## config.mk

```make
export PLATFORM = ihp-sg13g2
export DESIGN_NAME = pcm_stereo_packer_flat
export DESIGN_NICKNAME = d
export VERILOG_FILES = /design/src/rtl/pcm_packer_pkg.sv /design/src/rtl/pcm_stereo_packer_if.sv /design/src/rtl/pcm_packer_fifo.sv /design/src/rtl/pcm_stereo_packer.sv /design/src/flat_wrapper.sv
export SDC_FILE = /design/constraint.sdc
export NUM_CORES = 2
export LEC_CHECK = 0
export BUFFER_PORTS_ARGS = -buffer_cell sg13g2_buf_2
export CAP_MARGIN = 25
export CORE_MARGIN = 20
export CORE_UTILIZATION = 65
export DETAILED_ROUTE_END_ITERATION = 8
export PLACE_DENSITY = 0.94
export SYNTH_ARGS = -nofsm -noshare
export SYNTH_HDL_FRONTEND = slang
export SYNTH_HIERARCHICAL = 1
export SYNTH_SLANG_ARGS = --single-unit
```

## constraint.sdc

```tcl
create_clock -name clk_i -period 7.2 [get_ports clk_i]
set_input_delay 0.72 -clock clk_i [delete_from_list [all_inputs] [get_ports clk_i]]
set_output_delay 0.72 -clock clk_i [all_outputs]
set_load 0.02 [all_outputs]
```

## src/rtl/pcm_packer_pkg.sv

```systemverilog
// Shared types and constants for the PCM stereo packer.
package pcm_packer_pkg;

  localparam int unsigned SAMPLE_W = 16;
  localparam int unsigned WORD_W   = 2 * SAMPLE_W;

  localparam logic LEFT_CHANNEL  = 1'b0;
  localparam logic RIGHT_CHANNEL = 1'b1;

  typedef enum logic {WAIT_FIRST, WAIT_SECOND} packer_state_t;

  typedef struct packed {
    logic [SAMPLE_W-1:0] upper;
    logic [SAMPLE_W-1:0] lower;
  } pcm_word_t;

endpackage

```

## src/rtl/pcm_stereo_packer_if.sv

```systemverilog
// Sample input, word output and status bundle of the PCM packer.
// PCM_PACKER_STATS_EN adds the drop/desync counter signals.
interface pcm_stereo_packer_if #(
  parameter int unsigned FIFO_DEPTH = 64
);
  localparam int unsigned LVL_W = $clog2(FIFO_DEPTH) + 1;

  logic [15:0]      pcm_sample_i;
  logic             valid_i;
  logic             channel_i;
  logic             invalid_i;
  logic             enable_i;
  logic             dual_channel_i;
  logic             flush_i;
  logic [LVL_W-1:0] threshold_i;
  logic [31:0]      word_o;
  logic             word_valid_o;
  logic             word_ready_i;
  logic [LVL_W-1:0] level_o;
  logic             overflow_o;
  logic             interrupt_o;

`ifdef PCM_PACKER_STATS_EN
  logic [15:0]      drop_count_o;
  logic [15:0]      desync_count_o;

  modport master (
    output pcm_sample_i, valid_i, channel_i, invalid_i, enable_i, dual_channel_i,
           flush_i, threshold_i, word_ready_i,
    input  word_o, word_valid_o, level_o, overflow_o, interrupt_o,
           drop_count_o, desync_count_o
  );

  modport slave (
    input  pcm_sample_i, valid_i, channel_i, invalid_i, enable_i, dual_channel_i,
           flush_i, threshold_i, word_ready_i,
    output word_o, word_valid_o, level_o, overflow_o, interrupt_o,
           drop_count_o, desync_count_o
  );
`else
  modport master (
    output pcm_sample_i, valid_i, channel_i, invalid_i, enable_i, dual_channel_i,
           flush_i, threshold_i, word_ready_i,
    input  word_o, word_valid_o, level_o, overflow_o, interrupt_o
  );

  modport slave (
    input  pcm_sample_i, valid_i, channel_i, invalid_i, enable_i, dual_channel_i,
           flush_i, threshold_i, word_ready_i,
    output word_o, word_valid_o, level_o, overflow_o, interrupt_o
  );
`endif

endinterface

```

## src/rtl/pcm_packer_fifo.sv

```systemverilog
// First-word-fall-through word FIFO with wrap-bit pointers, flush and drop detect.
module pcm_packer_fifo
  import pcm_packer_pkg::*;
#(
  parameter  int unsigned DEPTH = 64,
  localparam int unsigned AW    = $clog2(DEPTH),
  localparam int unsigned LVL_W = AW + 1
) (
  input  logic             clk,
  input  logic             rst_n,
  input  logic             flush,
  input  logic             push,
  input  pcm_word_t        push_word,
  input  logic             pop,
  output pcm_word_t        head,
  output logic             not_empty,
  output logic [LVL_W-1:0] level,
  output logic [LVL_W-1:0] level_next_c,
  output logic             drop_c
);

  pcm_word_t        mem [DEPTH];
  logic [LVL_W-1:0] wr_q;
  logic [LVL_W-1:0] rd_q;
  logic             full;
  logic             pop_fire;
  logic             push_fire;

  assign level     = wr_q - rd_q;
  assign not_empty = (level != '0);
  assign full      = (level == LVL_W'(DEPTH));
  // A pop in the same cycle frees the slot a full-FIFO push needs.
  assign pop_fire  = pop & not_empty & ~flush;
  assign push_fire = push & ~flush & (~full | pop_fire);
  assign drop_c    = push & ~flush & full & ~pop_fire;
  assign head      = not_empty ? mem[rd_q[AW-1:0]] : '0;

  always_comb begin
    level_next_c = level + LVL_W'(push_fire) - LVL_W'(pop_fire);
    if (flush) level_next_c = '0;
  end

  always_ff @(posedge clk or negedge rst_n) begin
    if (!rst_n) begin
      wr_q <= '0;
      rd_q <= '0;
    end else if (flush) begin
      wr_q <= '0;
      rd_q <= '0;
    end else begin
      if (push_fire) wr_q <= wr_q + LVL_W'(1);
      if (pop_fire)  rd_q <= rd_q + LVL_W'(1);
    end
  end

  always_ff @(posedge clk) begin
    if (push_fire) mem[wr_q[AW-1:0]] <= push_word;
  end

endmodule

```

## src/rtl/pcm_stereo_packer.sv

```systemverilog
// Packs 16-bit PCM samples into 32-bit words (L/R pairs or mono pairs) feeding a FWFT FIFO.
// PCM_PACKER_STATS_EN adds saturating drop and desync counters.
module pcm_stereo_packer
  import pcm_packer_pkg::*;
#(
  parameter int unsigned FIFO_DEPTH = 64
) (
  input logic                clk_i,
  input logic                rst_n_i,
  pcm_stereo_packer_if.slave bus
);

  localparam int unsigned LVL_W = $clog2(FIFO_DEPTH) + 1;

  packer_state_t    state_q, state_d;
  logic [15:0]      hold_q, hold_d;
  logic             dual_q;
  logic             mode_change;
  logic             push_c;
  pcm_word_t        push_word;
  pcm_word_t        head;
  logic             not_empty;
  logic [LVL_W-1:0] level;
  logic [LVL_W-1:0] level_next;
  logic             drop_c;
  logic             overflow_q;
  logic             interrupt_q;

  assign mode_change = (dual_q != bus.dual_channel_i);

  always_ff @(posedge clk_i or negedge rst_n_i) begin
    if (!rst_n_i) begin
      state_q     <= WAIT_FIRST;
      hold_q      <= '0;
      dual_q      <= 1'b0;
      overflow_q  <= 1'b0;
      interrupt_q <= 1'b0;
    end else begin
      state_q     <= state_d;
      hold_q      <= hold_d;
      dual_q      <= bus.dual_channel_i;
      overflow_q  <= drop_c;
      interrupt_q <= (bus.threshold_i != '0) && (level_next >= bus.threshold_i);
    end
  end

  // Pairing: a ch0 in WAIT_SECOND re-seeds the left half in stereo mode.
  always_comb begin
    state_d   = state_q;
    hold_d    = hold_q;
    push_c    = 1'b0;
    push_word = '{upper: bus.pcm_sample_i, lower: hold_q};
    if (bus.flush_i || !bus.enable_i || mode_change) begin
      state_d = WAIT_FIRST;
    end else if (bus.valid_i) begin
      if (bus.invalid_i) begin
        state_d = WAIT_FIRST;
      end else if (state_q == WAIT_FIRST) begin
        if (!bus.dual_channel_i || bus.channel_i == LEFT_CHANNEL) begin
          hold_d  = bus.pcm_sample_i;
          state_d = WAIT_SECOND;
        end
      end else if (bus.dual_channel_i && bus.channel_i == LEFT_CHANNEL) begin
        hold_d = bus.pcm_sample_i;
      end else begin
        push_c  = 1'b1;
        state_d = WAIT_FIRST;
      end
    end
  end

  pcm_packer_fifo #(.DEPTH(FIFO_DEPTH)) u_fifo (
    .clk          (clk_i),
    .rst_n        (rst_n_i),
    .flush        (bus.flush_i),
    .push         (push_c),
    .push_word    (push_word),
    .pop          (bus.word_ready_i),
    .head         (head),
    .not_empty    (not_empty),
    .level        (level),
    .level_next_c (level_next),
    .drop_c       (drop_c)
  );

  assign bus.word_o       = head;
  assign bus.word_valid_o = not_empty;
  assign bus.level_o      = level;
  assign bus.overflow_o   = overflow_q;
  assign bus.interrupt_o  = interrupt_q;

`ifdef PCM_PACKER_STATS_EN
  logic        accept_c;
  logic        discard_c;
  logic        desync_c;
  logic [15:0] drop_cnt_q;
  logic [15:0] desync_cnt_q;

  assign accept_c  = bus.valid_i & bus.enable_i & ~bus.flush_i & ~mode_change;
  assign discard_c = accept_c & bus.invalid_i;
  assign desync_c  = accept_c & ~bus.invalid_i & bus.dual_channel_i &
                     ((state_q == WAIT_FIRST) ? (bus.channel_i == RIGHT_CHANNEL)
                                              : (bus.channel_i == LEFT_CHANNEL));

  always_ff @(posedge clk_i or negedge rst_n_i) begin
    if (!rst_n_i) begin
      drop_cnt_q   <= '0;
      desync_cnt_q <= '0;
    end else if (bus.flush_i) begin
      drop_cnt_q   <= '0;
      desync_cnt_q <= '0;
    end else begin
      if ((drop_c | discard_c) && drop_cnt_q != 16'hFFFF) drop_cnt_q <= drop_cnt_q + 16'd1;
      if (desync_c && desync_cnt_q != 16'hFFFF) desync_cnt_q <= desync_cnt_q + 16'd1;
    end
  end

  assign bus.drop_count_o   = drop_cnt_q;
  assign bus.desync_count_o = desync_cnt_q;
`endif

endmodule
```

## src/flat_wrapper.sv

```systemverilog
// flat-port wrapper written by rule: the top's interface ports become plain ports
module pcm_stereo_packer_flat import pcm_packer_pkg::*;
#(
  parameter int unsigned FIFO_DEPTH = 64
)
  (clk_i, rst_n_i, bus_pcm_sample_i, bus_valid_i, bus_channel_i, bus_invalid_i, bus_enable_i, bus_dual_channel_i, bus_flush_i, bus_threshold_i, bus_word_ready_i, bus_word_o, bus_word_valid_o, bus_level_o, bus_overflow_o, bus_interrupt_o);
  pcm_stereo_packer_if #(.FIFO_DEPTH(FIFO_DEPTH)) bus_i ();
  input logic clk_i;
  input logic rst_n_i;
  input wire logic [$bits(bus_i.pcm_sample_i)-1:0] bus_pcm_sample_i;
  input wire logic [$bits(bus_i.valid_i)-1:0] bus_valid_i;
  input wire logic [$bits(bus_i.channel_i)-1:0] bus_channel_i;
  input wire logic [$bits(bus_i.invalid_i)-1:0] bus_invalid_i;
  input wire logic [$bits(bus_i.enable_i)-1:0] bus_enable_i;
  input wire logic [$bits(bus_i.dual_channel_i)-1:0] bus_dual_channel_i;
  input wire logic [$bits(bus_i.flush_i)-1:0] bus_flush_i;
  input wire logic [$bits(bus_i.threshold_i)-1:0] bus_threshold_i;
  input wire logic [$bits(bus_i.word_ready_i)-1:0] bus_word_ready_i;
  output wire logic [$bits(bus_i.word_o)-1:0] bus_word_o;
  output wire logic [$bits(bus_i.word_valid_o)-1:0] bus_word_valid_o;
  output wire logic [$bits(bus_i.level_o)-1:0] bus_level_o;
  output wire logic [$bits(bus_i.overflow_o)-1:0] bus_overflow_o;
  output wire logic [$bits(bus_i.interrupt_o)-1:0] bus_interrupt_o;
  assign bus_i.pcm_sample_i = bus_pcm_sample_i;
  assign bus_i.valid_i = bus_valid_i;
  assign bus_i.channel_i = bus_channel_i;
  assign bus_i.invalid_i = bus_invalid_i;
  assign bus_i.enable_i = bus_enable_i;
  assign bus_i.dual_channel_i = bus_dual_channel_i;
  assign bus_i.flush_i = bus_flush_i;
  assign bus_i.threshold_i = bus_threshold_i;
  assign bus_i.word_ready_i = bus_word_ready_i;
  assign bus_word_o = bus_i.word_o;
  assign bus_word_valid_o = bus_i.word_valid_o;
  assign bus_level_o = bus_i.level_o;
  assign bus_overflow_o = bus_i.overflow_o;
  assign bus_interrupt_o = bus_i.interrupt_o;
  pcm_stereo_packer #(.FIFO_DEPTH(FIFO_DEPTH)) u_core (.clk_i(clk_i), .rst_n_i(rst_n_i), .bus(bus_i));
endmodule
```

# Word level (Yosys, flattened, before mapping)
# Memory sizes are Yosys's and may differ from the RTL's.
# Index checks and enable logic that the tools add are counted.
# op_classes
n_eq_ne,3
div_mod_pow,0
reduce_logical,14
add_sub_neg,5
n_bitwise,13
mux,22
mul,0
shift,0
magnitude_cmp,1
# op_table
operator,n
16-bit two-way mux,3
7-bit two-way mux,5
32-bit two-way mux,1
"7-bit by 1-bit adder with 7-bit output, second input constant",2
7-bit nonzero test,2
1-bit two-way mux,13
2-bit nonzero test,4
7-bit by 1-bit adder with 7-bit output,1
"7-bit equality test, second input constant",1
7-bit greater-or-equal comparator,1
7-bit by 1-bit subtractor with 7-bit output,1
7-bit subtractor,1
1-bit bitwise AND,6
1-bit inverter,6
5-bit AND reduction,1
1-bit logical OR,3
1-bit logical AND,2
1-bit zero test,2
"2-bit inequality test, second input constant",1
1-bit inequality test,1
1-bit bitwise OR,1
# word_totals
n_memories,1
out_inout_bits,42
regBits,34
mem_bits_rw,2048
mem_bits_ro,0
latchBits,0
# memory_table
memory,depth,width,rd,rd_clocked_by_memory_dff,write_ports,line,text
u_core.u_fifo.mem,64,32,1,0,1,pcm_packer_fifo.sv:22,pcm_word_t mem [DEPTH];

# Depth between registers and ports, before layout
# logic_depth
word_depth,14
mapped_depth,20
depth_no_buf,16

# Modules after synthesis
# Netlist, hierarchy kept.
# modules_own_cells
module,area_per_inst_um2,n_inst,cells_per_inst,seq_area_each_um2
pcm_packer_fifo,182385.0,1,6064,101014.9
pcm_stereo_packer,1692.8,1,74,979.8

# Worst setup path before layout
# Ideal clock, no wire load.
# synth_path
kind,input -> register
from,input bus_dual_channel_i
to,register u_core.interrupt_q (netlist: u_core/bus.interrupt_o)
t_arrival_ns,2.390
setup_time_ns,0.117
path_stages,19
n_path_buf,3
setup_slack_ns,4.693
t_required_ns,7.083
path_cell_list,xor2_1 -> nor3_2 -> and4_1 -> buf_1 -> inv_1 -> buf_2 -> nand2_1 -> buf_1 -> nor2_1 -> o21ai_1 -> o21ai_1 -> o21ai_1 -> nand3_1 -> a21oi_1 -> nor2b_1 -> nor4_1 -> o21ai_1 -> a221oi_1 -> a21o_1
# synth_via
elab_chain_cells,13
elab_cells_between_ends,15
classes_between,add/sub: 2; order compare: 1; eq/ne: 1; mux: 6; bitwise: 2; reduce/logical: 3
# synth_rtl
element,line,text
from (decl),flat_wrapper.sv:15,input wire logic [$bits(bus_i.dual_channel_i)-1:0] bus_dual_channel_i;
1-bit logical AND,pcm_stereo_packer.sv:63,end else if (bus.dual_channel_i && bus.channel_i == LEFT_CHANNEL) begin
1-bit two-way mux,pcm_stereo_packer.sv:63,
1-bit two-way mux,pcm_stereo_packer.sv:58,end else if (state_q == WAIT_FIRST) begin
1-bit two-way mux,pcm_stereo_packer.sv:56,if (bus.invalid_i) begin
1-bit two-way mux,pcm_stereo_packer.sv:55,end else if (bus.valid_i) begin
1-bit two-way mux (*),pcm_stereo_packer.sv:53,if (bus.flush_i || !bus.enable_i || mode_change) begin
net u_core.push_c,pcm_stereo_packer.sv:19,logic push_c;
1-bit bitwise AND (*) (2 in series),pcm_packer_fifo.sv:34,assign push_fire = push & ~flush & (~full | pop_fire);
7-bit by 1-bit adder with 7-bit output (*),pcm_packer_fifo.sv:39,level_next_c = level + LVL_W'(push_fire) - LVL_W'(pop_fire);
7-bit by 1-bit subtractor with 7-bit output (*),pcm_packer_fifo.sv:39,
7-bit two-way mux (*),pcm_packer_fifo.sv:40,if (flush) level_next_c = '0;
net u_core.level_next[2],pcm_stereo_packer.sv:24,logic [LVL_W-1:0] level_next;
7-bit greater-or-equal comparator (*),pcm_stereo_packer.sv:43,interrupt_q <= (bus.threshold_i != '0) && (level_next >= bus.threshold_i);
1-bit logical AND (*),pcm_stereo_packer.sv:43,
to (signal assigned),pcm_stereo_packer.sv:43,
to (decl),pcm_stereo_packer.sv:27,logic interrupt_q;
# The timed path passes the listed nets; every way through them passes the cells marked *.
# A chain may end at the register's enable or synchronous reset.

# Worst setup path after layout
# layout_path
from,register u_core.u_fifo.rd_q[0]
to,output bus_word_o[19]
# layout_via
elab_chain_cells,3
elab_cells_between_ends,4
classes_between,add/sub: 1; mux: 1; reduce/logical: 1; memory: 1
# layout_rtl
element,line,text
from (decl),pcm_packer_fifo.sv:24,logic [LVL_W-1:0] rd_q;
from (signal assigned),pcm_packer_fifo.sv:52,if (pop_fire) rd_q <= rd_q + LVL_W'(1);
7-bit subtractor,pcm_packer_fifo.sv:29,assign level = wr_q - rd_q;
7-bit nonzero test,pcm_packer_fifo.sv:30,assign not_empty = (level != '0);
32-bit two-way mux (*),pcm_packer_fifo.sv:36,assign head = not_empty ? mem[rd_q[AW-1:0]] : '0;
to (decl),flat_wrapper.sv:19,output wire logic [$bits(bus_i.word_o)-1:0] bus_word_o;
# Mark *: on every way between the ends. The rest lies on a longest branch, timed or not.

==> impl_metrics.env <==
export IMPL_status="complete, but fails checks"
export IMPL_violations="fanout limit"
export IMPL_cts_setup_buffers=0
export IMPL_num_antenna_cells=0
export IMPL_critPathKind="reg2out"
export IMPL_dp_hpwl_um=277400
export IMPL_syn_to_final_growth_pct=12.77
export IMPL_power_per_cell_area_nw_per_um2=145.7
export IMPL_layout_min_cycle_time_ns=5.383
export IMPL_clk_pin_slew_worst_paths_ns=0.03
export IMPL_clock_latency_ns=0.46
export IMPL_cts_root_buf="buf_16"
export IMPL_yosysWarnings=5
export IMPL_fin_worst_skew_ns=0.02541
export IMPL_core_area_um2=281500
export IMPL_ys_types=42
export IMPL_setup_ws_ns=1.817
export IMPL_portBuffers=73
export IMPL_viasPerCell=7.528
export IMPL_clock_sinks=2082
export IMPL_max_freq_ghz=0.1858
export IMPL_reg2regPathDepth=14
export IMPL_core_rowCount=140
export IMPL_initial_core_util=0.6540
export IMPL_hold_path_class="reg2reg"
export IMPL_cts_tree="done"
export IMPL_drc=0
export IMPL_p_leak_nw=6418
export IMPL_clock_path_buffers=4
export IMPL_drt_total_wl_um=442100
export IMPL_synth_top_area_frac=0.5541
export IMPL_reg2reg_from="u_core/u_fifo/rd_q[1]$_DFFE_PN0P_"
export IMPL_vias=65690
export IMPL_cts_repair_resized=0
export IMPL_h_tree_depth=6
export IMPL_fp_dieW_um=572.2
export IMPL_netlist_top_cells_area="dfrbpq_1 (55%), mux2_1 (21%), mux4_1 (13%), buf_16 (5.0%), buf_1 (1.6%)"
export IMPL_yosysMostFrequentCell="mux2_1"
export IMPL_setup_tns_ns=0
export IMPL_whs_endpoint="u_core/u_fifo/mem[9][9]$_DFFE_PP_"
export IMPL_die_h_um=572.2
export IMPL_setup_violations=0
export IMPL_detail_route_antenna_nets=0
export IMPL_drive_above_1_share=0.05765
export IMPL_tightest_slew_ns=1.239
export IMPL_syn_area_um2=184100
export IMPL_ctsHoldBuffers=0
export IMPL_place_ws_ns=2.561
export IMPL_avgSynthCellArea_um2=29.99
export IMPL_synth_seq_cells=2082
export IMPL_hold_depth=1
export IMPL_maxCapViolCount=0
export IMPL_start_kind="flop"
export IMPL_first_pass_iters=5
export IMPL_grt_busiest_layer="Metal2"
export IMPL_grt_pass1_vias=65560
export IMPL_fin_crit_sh=0.7476
export IMPL_antenna_found_initial=0
export IMPL_final_max_slew_violation_count=0
export IMPL_placed_area_um2=191300
export IMPL_ir_worst_vdd_v=0.006896
export IMPL_yosysSeqAreaShare=0.5541
export IMPL_grtUsageTotal=0.1682
export IMPL_synth_top_cell_by_area="dfrbpq_1"
export IMPL_cts_inserted_buffers=342
export IMPL_grt_max_degree=17
export IMPL_die_area_um2=327400
export IMPL_postLayoutCellArea_um2=207600
export IMPL_io_pins=74
export IMPL_hp_start="u_core/u_fifo/mem[9][9]$_DFFE_PP_"
export IMPL_finalHoldViolations=0
export IMPL_grt_use_metal4=0.02691
export IMPL_rsz0062_at_grt="false"
export IMPL_nets=8743
export IMPL_crit_arrival_ns=4.66
export IMPL_drv_fanout=1
export IMPL_ys_top_cells_by_count="mux2_1 (2126), dfrbpq_1 (2082), mux4_1 (614), buf_1 (402), buf_16 (203)"
export IMPL_critPathRequiredTime_ns=6.48
export IMPL_gp_congestion=0.4902
export IMPL_power_mw=30.24
export IMPL_grt_pass1_wl_um=621500
export IMPL_grt_overflow_total=0
export IMPL_r2r_end="u_core/u_fifo/mem[51][20]$_DFFE_PP_"
export IMPL_grtUsagemetal2=0.4179
export IMPL_worst_setup_path_end_kind="output port"
export IMPL_tap_cell_count=0
export IMPL_wl_per_cell_um=50.67
export IMPL_drtIter0Drc=5986
export IMPL_synth_top_flop_cell="dfrbpq_1"
export IMPL_critPathMaxFanout=8
export IMPL_r2r_setup_slack_ns=2.67
export IMPL_synthCells=6138
export IMPL_slew_headroom=0.5061
export IMPL_metal3_usage=0.2464
[power breakdown]
group	internal, mW	switching (mW)
logic	1.85	1.66
registers	15.7	0.0397
clock network	7.24	3.74
[through the flow]
step / cells / utilization / hold slack, ns
6_report: 8725 / 0.7376 / 0.3149
5_1_grt: 8725 / 0.7376 / 0.2104
4_1_cts: 8725 / 0.7376 / 0.2403
3_5_place_dp: 8367 / 0.6799 / 0.3086
3_3_place_gp: 8367 / 0.6799 / 0.3065
2_1_floorplan: 8185 / - / 0.2967
[worst max-delay path by stage]
stage | start | end | slack (ns) | cells after the start
5_1_grt | u_core/u_fifo/rd_q[0]$_DFFE_PN0P_ | bus_word_o[19] | 1.52 | 16
6_report | u_core/u_fifo/rd_q[0]$_DFFE_PN0P_ | bus_word_o[19] | 1.82 | 16
4_1_cts | u_core/u_fifo/rd_q[0]$_DFFE_PN0P_ | bus_word_o[19] | 1.80 | 16
3_3_place_gp | u_core/u_fifo/rd_q[0]$_DFFE_PN0P_ | bus_word_o[19] | 2.71 | 16
2_1_floorplan | bus_dual_channel_i | u_core/bus.interrupt_o$_DFF_PN0_ | 4.69 | 19
3_5_place_dp | u_core/u_fifo/rd_q[0]$_DFFE_PN0P_ | bus_word_o[19] | 2.56 | 16
[placed cells by master (no fill, tap or decap), types with 58 or more instances in the layout]
cell type / netlist / final
buf_16: 203 / 358
dfrbpq_1: 2082 / 2082
buf_1: 402 / 861
a21oi_1: 59 / 59
o21ai_1: 61 / 61
nand2_1: 63 / 63
buf_2: 67 / 76
mux4_1: 614 / 614
tiehi: 1 / 2048
nor2_1: 58 / 58
mux2_1: 2126 / 2126
[critical path, stage by stage, from the launching register on]
cell and delay, ns:
dfrbpq_1 0.19, buf_1 0.21, buf_1 0.26, buf_1 0.31, buf_1 0.36, buf_1 0.28
buf_1 0.42, buf_1 0.33, buf_1 0.41, buf_1 0.41, mux4_1 0.34, mux4_1 0.21
nand2_1 0.06, o21ai_1 0.06, o21ai_1 0.15, nor2_1 0.07, buf_2 0.12
[cells by family (layout without fill, tap and decap cells)]
logic type,after synthesis,after routing,synth area share
AOI/OAI and AO/OA,150,150,0.008021
xor gates and xnor gates,13,13,0.001025
buffers and inverters,778,1318,0.07971
DFF,2082,2082,0.5541
muxes,2745,2745,0.3372
other,1,2048,0.00003943
and+or+nand+nor,369,369,0.01993
[flip-flops by register name, indices dropped and copies added, names as in the netlist]
name,flops
u_core/bus.overflow_o,1
u_core/dual_q,1
u_core/u_fifo/rd_q,7
u_core/u_fifo/wr_q,7
u_core/hold_q,16
u_core/u_fifo/mem,2048
u_core/bus.interrupt_o,1
u_core/state_q,1
[area by class of cell]
| type | instances | area [um^2] |
|---|---|---|
| multi-input cells | 3277 | 67400 |
| flip-flops and latches | 2082 | 102000 |
| tie cells | 2048 | 14860 |
| fillers | 9010 | 73870 |
| repair buffers | 937 | 6938 |
| clock buffers | 358 | 16240 |
| inverters | 23 | 145.2 |
[routing by layer]
layer | wire length, um | vias up
Metal1 | - | 28130
Metal2 | 217200 | 33060
Metal3 | 180400 | 4396
Metal4 | 43510 | 105
Metal5 | 1064 | -
Power figures use the tool's default switching activity.
